==> config.mk <==
export PLATFORM = asap7
export DESIGN_NAME = spi_bist_responder
export DESIGN_NICKNAME = d
export VERILOG_FILES = /design/src/rtl/spi_bist_pkg.sv /design/src/rtl/spi_bist_sync_edge.sv /design/src/rtl/spi_bist_responder.sv
export SDC_FILE = /design/constraint.sdc
export NUM_CORES = 1
export LEC_CHECK = 0
export BUFFER_PORTS_ARGS = -buffer_cell BUFx4_ASAP7_75t_R
export CAP_MARGIN = 30
export CORE_MARGIN = 1
export CORE_UTILIZATION = 45
export CORNER = BC
export DETAILED_ROUTE_END_ITERATION = 8
export PLACE_DENSITY = 0.7
export REMOVE_ABC_BUFFERS = 1
export SLEW_MARGIN = 20
export SYNTH_ARGS = -nofsm -noshare
export SYNTH_HDL_FRONTEND = slang
export SYNTH_SLANG_ARGS = --single-unit
export TNS_END_PERCENT = 100
==> constraint.sdc <==
# times in ps, capacitances in fF
create_clock -name clk -period 360 [get_ports clk]
set_input_delay 54 -clock clk [delete_from_list [all_inputs] [get_ports clk]]
set_output_delay 54 -clock clk [all_outputs]
set_load 2 [all_outputs]
==> src/rtl/spi_bist_pkg.sv <==
// Shared types and MISR arithmetic for the BIST SPI responder.
// Latency: n/a (types, constants and a pure function).
// Backpressure: n/a.
package spi_bist_pkg;

  localparam int DATA_W_DEF = 8;
  localparam int SIG_W_DEF  = 4;

  // Feedback taps for x^4 + x^3 + 1: bits 3 and 2 feed the new LSB.
  localparam logic [SIG_W_DEF-1:0] MISR_TAPS = 4'b1100;

  typedef enum logic [1:0] {
    IDLE  = 2'd0,
    LOAD  = 2'd1,
    SHIFT = 2'd2
  } state_t;

  // One MISR step: shift with feedback, then fold the byte's two nibbles in.
  function automatic logic [SIG_W_DEF-1:0] misr_next(input logic [SIG_W_DEF-1:0]  sig,
                                                     input logic [DATA_W_DEF-1:0] data);
    logic [SIG_W_DEF-1:0] fold;
    fold = data[7:4] ^ data[3:0];
    return {sig[SIG_W_DEF-2:0], ^(sig & MISR_TAPS)} ^ fold;
  endfunction

endpackage

==> src/rtl/spi_bist_sync_edge.sv <==
// Multi-flop synchronizer for one asynchronous pin, with optional rise/fall strobes.
// Latency: STAGES cycles to the level output; strobes are valid in the cycle after that.
// Backpressure: none; strobes are single-cycle and cannot be stalled.
module sync_edge #(
  parameter int STAGES  = 2,
  parameter bit EDGE_EN = 1'b1,
  parameter bit RST_VAL = 1'b0
) (
  input  logic clk,
  input  logic reset,
  input  logic din,
  output logic dout,
  output logic rise,
  output logic fall
);

  logic [STAGES-1:0] sync_q;

  // Synchronizer chain; the reset level is chosen so a pin already at its
  // active level after reset does not look like a fresh edge.
  always_ff @(posedge clk or negedge reset) begin
    if (!reset) sync_q <= {STAGES{RST_VAL}};
    else        sync_q <= {sync_q[STAGES-2:0], din};
  end

  assign dout = sync_q[STAGES-1];

  generate
    if (EDGE_EN) begin : g_edge
      logic prev_q;

      // Previous synchronized level, used to spot transitions.
      always_ff @(posedge clk or negedge reset) begin
        if (!reset) prev_q <= RST_VAL;
        else        prev_q <= dout;
      end

      // Both operands are flops, so the strobes are glitch-free single pulses.
      assign rise = dout & ~prev_q;
      assign fall = ~dout & prev_q;
    end else begin : g_level_only
      assign rise = 1'b0;
      assign fall = 1'b0;
    end
  endgenerate

endmodule

==> src/rtl/spi_bist_responder.sv <==
// SPI mode-0 responder: shifts in pattern bytes, returns a preloaded byte, compacts rx bytes into a MISR.
// Latency: rx_valid/rx_data/signature update SYNC_STAGES+1 clk after the 8th sclk rise at the pin.
// Backpressure: none on the SPI side; tx_load is accepted only while tx_ready, else ignored.
module spi_bist_responder
  import spi_bist_pkg::*;
#(
  parameter int DATA_W      = DATA_W_DEF,
  parameter int SIG_W       = SIG_W_DEF,
  parameter int SYNC_STAGES = 2
) (
  input  logic              clk,
  input  logic              reset,
  input  logic              sclk,
  input  logic              cs_n,
  input  logic              mosi,
  output logic              miso,
  input  logic [DATA_W-1:0] tx_data,
  input  logic              tx_load,
  output logic              tx_ready,
  output logic [DATA_W-1:0] rx_data,
  output logic              rx_valid,
  input  logic              sig_clr,
  output logic [SIG_W-1:0]  signature,
  output logic              frame_err,
  output logic              busy
);

  localparam int                CNT_W    = $clog2(DATA_W);
  localparam logic [CNT_W-1:0]  LAST_BIT = CNT_W'(DATA_W - 1);

  logic sclk_rise, sclk_fall, cs_rise, cs_fall, mosi_s;
  logic unused_sclk_lvl, unused_cs_lvl, unused_mosi_rise, unused_mosi_fall;

  state_t            state;
  logic [CNT_W-1:0]  bit_cnt;
  logic [DATA_W-1:0] rx_sh, tx_sh, hold_q, rx_byte;
  logic              hold_full, complete, consume;

  // cs_n synchronizer resets low so an already-asserted chip select
  // cannot produce a falling strobe once reset releases.
  sync_edge #(.STAGES(SYNC_STAGES), .EDGE_EN(1'b1), .RST_VAL(1'b0)) u_sync_sclk (
    .clk(clk), .reset(reset), .din(sclk), .dout(unused_sclk_lvl), .rise(sclk_rise), .fall(sclk_fall));
  sync_edge #(.STAGES(SYNC_STAGES), .EDGE_EN(1'b1), .RST_VAL(1'b0)) u_sync_cs (
    .clk(clk), .reset(reset), .din(cs_n), .dout(unused_cs_lvl), .rise(cs_rise), .fall(cs_fall));
  sync_edge #(.STAGES(SYNC_STAGES), .EDGE_EN(1'b0), .RST_VAL(1'b0)) u_sync_mosi (
    .clk(clk), .reset(reset), .din(mosi), .dout(mosi_s), .rise(unused_mosi_rise), .fall(unused_mosi_fall));

  assign rx_byte  = {rx_sh[DATA_W-2:0], mosi_s};
  assign complete = (state == SHIFT) && !cs_rise && sclk_rise && (bit_cnt == LAST_BIT);
  assign consume  = (state == LOAD) || complete;
  assign tx_ready = ~hold_full;
  assign miso     = (state == SHIFT) & tx_sh[DATA_W-1];

  // Transmit holding register: consumption happens first, so a coincident
  // tx_load always lands in the freshly emptied register.
  always_ff @(posedge clk or negedge reset) begin
    if (!reset) begin
      hold_q    <= '0;
      hold_full <= 1'b0;
    end else begin
      if (consume) hold_full <= 1'b0;
      if (tx_load && (!hold_full || consume)) begin
        hold_q    <= tx_data;
        hold_full <= 1'b1;
      end
    end
  end

  // Frame FSM with the shift datapath, byte completion and MISR update.
  always_ff @(posedge clk or negedge reset) begin
    if (!reset) begin
      state     <= IDLE;
      bit_cnt   <= '0;
      rx_sh     <= '0;
      tx_sh     <= '0;
      rx_data   <= '0;
      rx_valid  <= 1'b0;
      frame_err <= 1'b0;
      busy      <= 1'b0;
      signature <= '0;
    end else begin
      rx_valid  <= 1'b0;
      frame_err <= 1'b0;
      // A completion below overrides this with the update applied to zero.
      if (sig_clr) signature <= '0;
      case (state)
        IDLE: begin
          if (cs_fall) begin
            state <= LOAD;
            busy  <= 1'b1;
          end
        end
        LOAD: begin
          tx_sh   <= hold_full ? hold_q : '0;
          bit_cnt <= '0;
          rx_sh   <= '0;
          if (cs_rise) begin
            state <= IDLE;
            busy  <= 1'b0;
          end else begin
            state <= SHIFT;
          end
        end
        SHIFT: begin
          if (cs_rise) begin
            state     <= IDLE;
            busy      <= 1'b0;
            bit_cnt   <= '0;
            frame_err <= (bit_cnt != '0);
          end else if (sclk_rise) begin
            rx_sh <= rx_byte;
            if (bit_cnt == LAST_BIT) begin
              bit_cnt   <= '0;
              rx_data   <= rx_byte;
              rx_valid  <= 1'b1;
              signature <= misr_next(sig_clr ? '0 : signature, rx_byte);
              tx_sh     <= hold_full ? hold_q : '0;
            end else begin
              bit_cnt <= bit_cnt + 1'b1;
            end
          end else if (sclk_fall && (bit_cnt != '0)) begin
            // The fall right after a completion keeps the freshly loaded MSB.
            tx_sh <= {tx_sh[DATA_W-2:0], 1'b0};
          end
        end
        default: state <= IDLE;
      endcase
    end
  end

endmodule

==> out/results.tsv, run 1 <==
metric	value	unit
routedWlPerCell	1.378	µm
p_per_area	12580	nW/µm²
synth_top_area_share	53.27	%
insertedDiodeCount	0	
setup.worst_path.class	flop to output pin	
avgSynthCellArea	0.1542	µm²
synth-seq-area-share	53.27	%
cts_sinks	52	
drc	0	
swShare	35.98	%
setup_violations	0	
wl_m2	209	µm
place_hpwl	393.5	µm
r2r_slack	136	ps
core	80.35	µm²
wl_m3	260	µm
p_int	0.3517	mW
synth_warnings	1	
outcome	finished clean	
grt_overflow_total	0	
grt_pass1_vias	2103	
cp.arrival	193	ps
ys_types	33	
ys_async_sr_fraction	100.0	%
p_comb_share	32.7	%
post_cts_resize_count	0	
r2r_start	state[0]	
drive_gt1_share	27.04	%
hold_viol	0	
ant_nets	0	
slew_viol_final	0	
pin_count	32	
drtPass1Iterations	4	
h-tree-depth	2	
critPathLaunch	state[1]	
vias	2236	
grt_max_degree	53	
die_h	11.07	µm
clock_latency	43	ps
relSlewSlack	64.18	%
syn-cell-area	37.00	µm²
m4_wirelength	52	µm
rr_endpoint	tx_sh[0]	
placed_area	42.94	µm²
cts_tree	done	
cp-start-kind	flop	
yosys-top-cells-count	DFFASRHQNx1 (52), INVx1 (36), NAND2x1 (22)	
post-route-cell-area	43.65	µm²
p_leak	20.57	nW
rows	33	
start_util	46.05	%
drtIter0Drc	32	
fillers	412	
grt_pass1_wl	931	µm
cts_setup_buffers	0	
portBuffers	31	
synth-main-ff-cell	DFFASRHQNx1	
p_seq_share	47.7	%
reg2reg_depth	5	
cp.required	306	ps
synth.most_common_cell	DFFASRHQNx1	
rsz0062_at_grt	no	
place.gp.congestion	0.5412	
die_x	11.07	µm
min_to	u_sync_mosi.sync_q[0]	
area_delta_synth_final	17.97	%
hold_path_class	input pin to flop	
max_slew.worst_pin.slew	114.6	ps
power_frac_clock	19.6	%
clk_pin_slew	37	ps
ir_drop	3.226	mV
yosys_register_bits	52	
cp_max_fo	10	
routed_via_density	5.823	
synth_area_leader_cell	DFFASRHQNx1	
cts_hold_buffers	0	
cap_violations	0	
fin_crit	247.2	ps
crit_path_end_kind	output pin	
die_area	122.5	µm²
root_buffer	BUFx2	
switchingPower	0.1976	mW
clockBufferDepth	2	
cts-buffers-inserted	5	
track_usage	5.692	%
fin_crit_sh	68.67	%
max_freq	4045	MHz
yosys-top-cells-area	DFFASRHQNx1 (53%), OAI21x1 (6.3%), OA21x2 (5.8%)	
syn_inst	240	
finalSetupTns	0	ps
hp-start	mosi	
min_delay_path_depth	1	
wl	529	µm
fin_nets	332	
clock_skew	5.183	ps
==> state kept, by name, indices dropped and copies added, names as in the netlist <==
register,flops
rx_sh,7
bit_cnt,3
u_sync_sclk.sync_q,2
tx_sh,8
u_sync_cs.sync_q,2
signature,4
rx_valid,1
u_sync_cs.g_edge.prev_q,1
rx_data,8
u_sync_sclk.g_edge.prev_q,1
hold_q,8
busy,1
hold_full,1
frame_err,1
state,2
u_sync_mosi.sync_q,2
==> per-stage QoR <==
stage	utilization [%]	setup WS (ps)	hold WS [ps]	cells	power [mW]
finish	54.33	112.8	9.790	384	0.5493
CTS	54.33	112.0	9.983	384	0.5521
detailed placement	53.44	142.7	31.28	376	0.4472
global route	54.33	103.5	7.026	384	0.5707
floorplan	-	153.2	30.83	279	0.4179
global placement	53.44	146.7	30.91	376	0.4454
==> worst max-delay path by stage <==
stage / cells past startpoint / slack (ps) / to
6_report: 4 / 113 / miso
5_1_grt: 4 / 103 / miso
4_1_cts: 4 / 112 / miso
3_5_place_dp: 5 / 143 / tx_sh[0]
3_3_place_gp: 5 / 147 / tx_sh[0]
2_1_floorplan: 5 / 153 / tx_sh[0]
==> metal layers <==
| layer | share of wire, % | up-vias | global-route usage [%] |
|---|---|---|---|
| M5 | 1.3 | 0 | 1.058 |
| M1 | - | 878 | - |
| M2 | 40 | 1245 | 13.44 |
| M6 | 0 | 0 | 0 |
| M7 | 0 | - | 0 |
| M3 | 49 | 101 | 11.05 |
| M4 | 9.8 | 12 | 2.431 |
==> layout by cell type (no fill, tap or decap) <==
cell and instances:
BUFx8 1, AOI21x1 1, INVx3 2, NOR2x1 5, INVx2 2, AOI22x1 1, OR5x1 1, OAI21x1 20
AO211x2 1, OR2x4 1, AO221x1 1, OA21x2 21, AO21x1 10, OA211x2 2, OR3x1 16, AND4x2 1
NAND2x2 2, OR4x1 2, AND2x2 2, DFFASRHQNx1 52, AO32x1 2, INVx5 2, OR2x2 1, XNOR2x2 8
AND3x1 10, BUFx4 31, INVx1 36, NAND2x1 22, AO21x2 4, AND4x1 1, TIEHIx1 52, BUFx2 5
==> power groups by stage <==
stage	sequential, mW	clock [mW]	combinational, mW
2_1_floorplan	0.263	0	0.155
6_report	0.262	0.108	0.180
5_1_grt	0.265	0.115	0.191
4_1_cts	0.262	0.109	0.181
3_3_place_gp	0.267	0	0.179
3_5_place_dp	0.267	0	0.180
==> worst max-delay path: stages (launching register included) <==
cell and delay, ps:
DFFASRHQNx1 68, INVx3 11, NAND2x1 34, NOR2x1 13, BUFx4 22
==> final cells by class <==
type / count / area, µm² / share of cell area (%)
inverter: 40 / 1.866 / 4.275
clock inverter: 2 / 0.1750 / 0.4008
clock buffer: 6 / 0.5395 / 1.236
tap: 66 / 1.925 / 4.409
sequential: 52 / 19.71 / 45.16
multi-input combinational: 135 / 14.00 / 32.06
timing repair buffer: 31 / 3.164 / 7.248
tie: 52 / 2.274 / 5.210
==> logic make-up (layout without fill, tap and decap cells) <==
| group | count (synthesis) | after routing | synth area share [%] |
|---|---|---|---|
| compound gates | 63 | 63 | 18.56 |
| xor+xnor | 8 | 8 | 3.467 |
| flops | 52 | 52 | 53.27 |
| other cells | 1 | 52 | 0.1182 |
| buf+inv | 52 | 79 | 8.786 |
| simple gates | 64 | 64 | 15.80 |
No activity file was read; power rests on OpenSTA's default activity.
==> run 2: changes to the inputs <==
Settings changed: ABC_AREA from default to 1, PLACE_DENSITY 0.7 to 0.69.
Clock period 360 ps to 240 ps, I/O delays scaled along.
==> run 2 against run 1 <==
Register-to-register slack got worse by 110 ps. Largest cell class unchanged. Combinational power rose by 78%. Sequential cell count did not move. Clock power rose by 48%. Synthesized cell count rose by 18%. Critical path type unchanged. Critical path depth did not move. Critical endpoint unchanged.
==> out/results.tsv, run 2 <==
metric	value	unit	change
clock_latency	43	ps	about the same
ys_async_sr_fraction	100.0	%	unchanged
hold_path_class	input pin to asynchronous set/reset pin		was input pin to flop
placed_area	47.62	µm²	was 42.94 µm²
insertedDiodeCount	0		unchanged
die_x	11.55	µm	was 11.07 µm
synth_warnings	1		unchanged
portBuffers	31		unchanged
die_area	133.3	µm²	was 122.5 µm²
vias	2448		was 2236
reg_top3	hold_q x8, rx_data x8, tx_sh x8		unchanged
drtIter0Drc	53		was 32
crit_path_end_kind	output pin		unchanged
cts_hold_buffers	3		was 0
place_hpwl	471.1	µm	was 393.5 µm
fin_ws	12.79	ps	was 112.8 ps
post_cts_resize_count	0		unchanged
die_h	11.55	µm	was 11.07 µm
cts_tree	done		unchanged
pin_count	32		unchanged
drtPass1Iterations	3		was 4
cts_setup_buffers	0		unchanged
most-common-layout-cells	NAND2x1 (54), DFFASRHQNx1 (52), TIEHIx1 (52)		was DFFASRHQNx1 (52), TIEHIx1 (52), INVx1 (36)
area_delta_synth_final	18.42	%	was 17.97%
outcome	finished clean		unchanged
ir_drop	3.643	mV	was 3.226 mV
avgSynthCellArea	0.1449	µm²	was 0.1542 µm²
max_freq	4401	MHz	
syn_inst	283		was 240
fin_crit	227.2	ps	
ant_nets	0		unchanged
synth_top_area_share	48.08	%	was 53.27%
cap_violations	0		unchanged
syn-cell-area	41.00	µm²	was 37.00 µm²
start_util	45.65	%	was 46.05%
synth-main-ff-cell	DFFASRHQNx1		unchanged
synth_area_leader_cell	DFFASRHQNx1		unchanged
power	0.8563	mW	was 0.5493 mW
clk_pin_slew	35	ps	was 37 ps
p_leak	22.37	nW	was 20.57 nW
rows	35		was 33
setup_violations	0		unchanged
finalSetupTns	0	ps	unchanged
wl	613	µm	was 529 µm
fin_crit_sh	94.67	%	
track_usage	5.917	%	was 5.692%
place.gp.congestion	0.5723		was 0.5412
cp_max_fo	10		unchanged
root_buffer	BUFx2		unchanged
core	89.81	µm²	was 80.35 µm²
grt_overflow_total	0		unchanged
rsz0062_at_grt	no		unchanged
fin_nets	382		was 332
clockBufferDepth	2		unchanged
cts_sinks	52		unchanged
cp.required	204	ps	was 306 ps
clock_skew	4.288	ps	was 5.183 ps
hold_slack	3.307	ps	was 9.790 ps
synth.most_common_cell	NAND2x1		was DFFASRHQNx1
routed_via_density	5.589		was 5.823
p_per_area	17640	nW/µm²	was 12580 nW/µm²
grt_pass1_vias	2317		was 2103
hold_viol	0		unchanged
dp_slack	32.17	ps	was 142.7 ps
cp-start-kind	flop		unchanged
cp.arrival	191	ps	was 193 ps
h-tree-depth	2		unchanged
cts-buffers-inserted	5		unchanged
slew_viol_final	0		unchanged
grt_pass1_wl	1058	µm	was 931 µm
yosys-top-cells-count	NAND2x1 (54), DFFASRHQNx1 (52), INVx1 (42)		was DFFASRHQNx1 (52), INVx1 (36), NAND2x1 (22)
routedWlPerCell	1.400	µm	was 1.378 µm
drive_gt1_share	19.02	%	was 27.04%
drc	0		unchanged
post-route-cell-area	48.55	µm²	was 43.65 µm²
grt_max_degree	53		unchanged
synth-seq-area-share	48.08	%	was 53.27%
relSlewSlack	69.84	%	was 64.18%
layout_commonest_cell	NAND2x1		
yosys-top-cells-area	DFFASRHQNx1 (48%), NAND2x1 (12%), NOR2x1 (6.8%)		was DFFASRHQNx1 (53%), OAI21x1 (6.3%), OA21x2 (5.8%)
ys_types	27		was 33
setup.worst_path.class	flop to output pin		unchanged
yosys_register_bits	52		unchanged
max_slew.worst_pin.slew	96.52	ps	was 114.6 ps
-- run 2: cell count changes after synthesis, moves of 6 or more --
| cell | before | now |
|---|---|---|
| NAND3x1 | 0 | 10 |
| NAND2x1 | 22 | 54 |
| AND3x1 | 10 | 1 |
| XOR2x2 | 0 | 8 |
| INVx1 | 36 | 42 |
| NOR2x1 | 5 | 32 |
| XNOR2x2 | 8 | 1 |
| OR3x1 | 16 | 0 |
| OA21x2 | 21 | 3 |
| OR5x1 | 1 | 7 |
| AO21x1 | 10 | 21 |
-- run 2: worst paths after layout --
check                                     from                     to  slack [ps]  cells past startpoint
min                                      reset             rx_data[0]           3                      1
max in group asynchronous                reset               tx_sh[6]         209                      1
min reg2reg                u_sync_cs.sync_q[0]    u_sync_cs.sync_q[1]          32                      1
max reg2reg                           state[1]               tx_sh[0]          25                      7
min in group clk                          mosi  u_sync_mosi.sync_q[0]           5                      2
max                                   state[1]                   miso          13                      4
-- run 2: cell families (layout without fill, tap and decap cells) --
| family | after synthesis | in the layout | synth area share (%) |
|---|---|---|---|
| AND/OR/NAND/NOR | 117 | 117 | 28.52 |
| buffers and inverters | 55 | 89 | 7.432 |
| flip-flops | 52 | 52 | 48.08 |
| AO/OA/AOI/OAI | 49 | 49 | 12.34 |
| XOR/XNOR | 9 | 9 | 3.521 |
| other | 1 | 52 | 0.1067 |
-- run 2: routing by layer --
layer,vias up,wire (µm),part of all wire (%),track usage (%)
M6,0,0,0,0
M4,16,50,8.2,1.992
M3,103,308,50,11.94
M1,994,-,-,-
M5,0,14,2.3,1.447
M2,1335,240,39,13.56
M7,-,0,0,0
-- run 2: report_power, final --
group	internal [mW]	leakage (nW)	switching [mW]
Combinational	0.122	16.2	0.199
Clock	0.0535	0.500	0.107
Sequential	0.320	5.62	0.0544
Total	0.496	22.4	0.361
-- run 2: layout make-up --
cell class,instances,area [µm²]
Tie cell,52,2.274
Fill cell,504,41.26
Clock buffer,6,0.5395
Clock inverter,2,0.1750
Tap cell,70,2.041
Sequential cell,52,19.71
Timing Repair Buffer,36,3.558
Inverter,45,2.056
Multi-Input combinational cell,175,18.20
-- run 2: per-stage QoR --
stage / cells / utilization (%)
global route: 438 / 54.06
finish: 438 / 54.06
global placement: 427 / 53.02
CTS: 438 / 54.06
detailed placement: 427 / 53.02
floorplan: 324 / -
-- run 2: critical path, stage by stage, from the launching register on --
cell and delay [ps]:
DFFASRHQNx1 72, INVx2 14, NAND2x1 26, NOR2x1 14, BUFx4 22
==> run 3: changes to the inputs <==
Settings changed: BUFFER_PORTS_ARGS -buffer_cell BUFx4_ASAP7_75t_R to default, DONT_BUFFER_PORTS from default to 1, PLACE_DENSITY 0.69 to 0.66.
Clock period 240 ps to 290 ps, I/O delays scaled along.
==> run 3 against run 2 <==
Setup slack better by 59 ps. Sequential share of layout area rose by 2.1 points. First-iteration DRC count grew 45%. Worst hold slack lost 2.3 ps. Critical path depth rose by 2. Count of clock-buffer cells in the layout rose by 1. Register-to-register slack better by 47 ps. Non-clock buffer count down 20. Critical endpoint is now hold_q[7]. Largest cell class unchanged. Largest power group unchanged.
==> out/results.tsv, run 3 (synthesis gave the netlist of run 2 again) <==
metric	value	unit	change
drive_gt1_share	14.37	%	was 19.02%
die_x	11.55	µm	unchanged
max_slew.worst_pin.slew	174.8	ps	was 96.52 ps
root_buffer	BUFx2		unchanged
area_delta_synth_final	12.55	%	was 18.42%
hold_viol	0		unchanged
cp_slowest_cell	DFFASRHQNx1		unchanged
cp-start-kind	flop		unchanged
vias	2415		was 2448
ir_drop	3.434	mV	was 3.643 mV
start_util	45.65	%	unchanged
reg_top3	hold_q x8, rx_data x8, tx_sh x8		unchanged
critical-path-max-stage-delay	72	ps	about the same
routed_via_density	5.778		was 5.589
rsz0062_at_grt	no		unchanged
cts_setup_buffers	0		unchanged
drc	0		unchanged
drtPass1Iterations	4		was 3
finalCoreUtilization	51.38	%	was 54.06%
cts_sinks	52		unchanged
clock_skew	3.987	ps	was 4.288 ps
insertedDiodeCount	0		unchanged
setup_violations	0		unchanged
fin_ws	72.12	ps	was 12.79 ps
drtIter0Drc	77		was 53
clockBufferDepth	2		unchanged
core	89.81	µm²	unchanged
outcome	finished clean		unchanged
grt_pass1_wl	1015	µm	was 1058 µm
slew_viol_final	0		unchanged
die_h	11.55	µm	unchanged
rows	35		unchanged
cap_violations	0		unchanged
finalSetupTns	0	ps	unchanged
grt_max_degree	53		unchanged
layout_commonest_cell	NAND2x1		unchanged
place_hpwl	448.9	µm	was 471.1 µm
setup.worst_path.class	flop to flop		was flop to output pin
relSlewSlack	45.36	%	was 69.84%
cp_cell_sequence	NOR2x2, NAND2x2, OAI21x1, NAND3x1, BUFx2, NAND2x1		was INVx2, NAND2x1, NOR2x1, BUFx4
place.gp.congestion	0.5225		was 0.5723
die_area	133.3	µm²	unchanged
ant_nets	0		unchanged
max_freq	4590	MHz	
pin_count	32		unchanged
grt_pass1_vias	2253		was 2317
portBuffers	0		was 31
routedWlPerCell	1.459	µm	was 1.400 µm
cts-buffers-inserted	5		unchanged
fin_crit	217.9	ps	
cp_max_fo	10		unchanged
dp_slack	83.88	ps	was 32.17 ps
crit_path_end_kind	flop		was output pin
wl	610	µm	was 613 µm
hold_path_class	input pin to flop		was input pin to asynchronous set/reset pin
grt_overflow_total	0		unchanged
most-common-layout-cells	NAND2x1 (54), DFFASRHQNx1 (52), TIEHIx1 (52)		unchanged
h-tree-depth	2		unchanged
clk_pin_slew	34	ps	was 35 ps
clock_latency	43	ps	about the same
fin_crit_sh	75.13	%	
cts_tree	done		unchanged
p_per_area	15060	nW/µm²	was 17640 nW/µm²
cp.arrival	250	ps	was 191 ps
fin_nets	362		was 382
power	0.6948	mW	was 0.8563 mW
p_leak	19.92	nW	was 22.37 nW
track_usage	5.807	%	was 5.917%
cp.required	322	ps	was 204 ps
run 3: changes by cell type in the layout (fill, tap and decap cells not counted):
cell and change:
BUFx4 -31, BUFx3 -2, BUFx2 +14, INVx4 -1
run 3: worst max-delay path, delay by kind of cell, from the launching register on:
family,cells,cell delay [ps]
buffers and inverters,1,17
and+or+nand+nor,4,66
AOI/OAI and AO/OA,1,47
DFF,1,72
run 3: path summary, 6_finish.rpt:
path	start	end	slack (ps)	cells past startpoint
setup / recovery	state[1]	hold_q[7]	72	6
max in group asynchronous	reset	hold_q[4]	222	1
min in group asynchronous	reset	rx_data[6]	28	1
hold / removal	tx_data[6]	hold_q[6]	1	2
setup reg to reg	state[1]	hold_q[7]	72	6
hold reg to reg	u_sync_mosi.sync_q[0]	u_sync_mosi.sync_q[1]	32	1
run 3: cell type report:
| type | count | area, µm² |
|---|---|---|
| Fill cell | 474 | 43.67 |
| Tie cell | 52 | 2.274 |
| Multi-Input combinational cell | 175 | 18.20 |
| Timing Repair Buffer | 16 | 1.166 |
| Inverter | 45 | 2.056 |
| Clock inverter | 1 | 0.08748 |
| Sequential cell | 52 | 19.71 |
| Clock buffer | 7 | 0.6124 |
| Tap cell | 70 | 2.041 |
run 3: timing repair:
action / in CTS / in global routing
gates resized for setup: 0 / 0
hold buffers: 10 / 6
endpoints found under the hold margin: 62 / 6
run 3: per-stage QoR:
step | instances | hold WS, ps | instance area (µm²)
after floorplan | 324 | 26.60 | 42.24
after global placement | 394 | 31.15 | 44.28
after detailed placement | 394 | 30.05 | 44.28
after CTS | 412 | 0.3283 | 45.71
after global routing | 418 | 0.09836 | 46.15
final | 418 | 1.051 | 46.15
run 3: metal layers:
layer	wire (µm)	vias up	track usage (%)	share of wire, %
M5	10	0	1.324	1.6
M4	48	15	2.348	7.9
M2	240	1358	12.73	39
M7	0	-	0	0
M6	0	0	0	0
M3	311	88	11.96	51
M1	-	954	-	-
run 3: where the power goes:
group | switching, mW | internal [mW]
sequential | 0.0532 | 0.265
combinational | 0.154 | 0.0897
clock | 0.0869 | 0.0460
total | 0.294 | 0.401
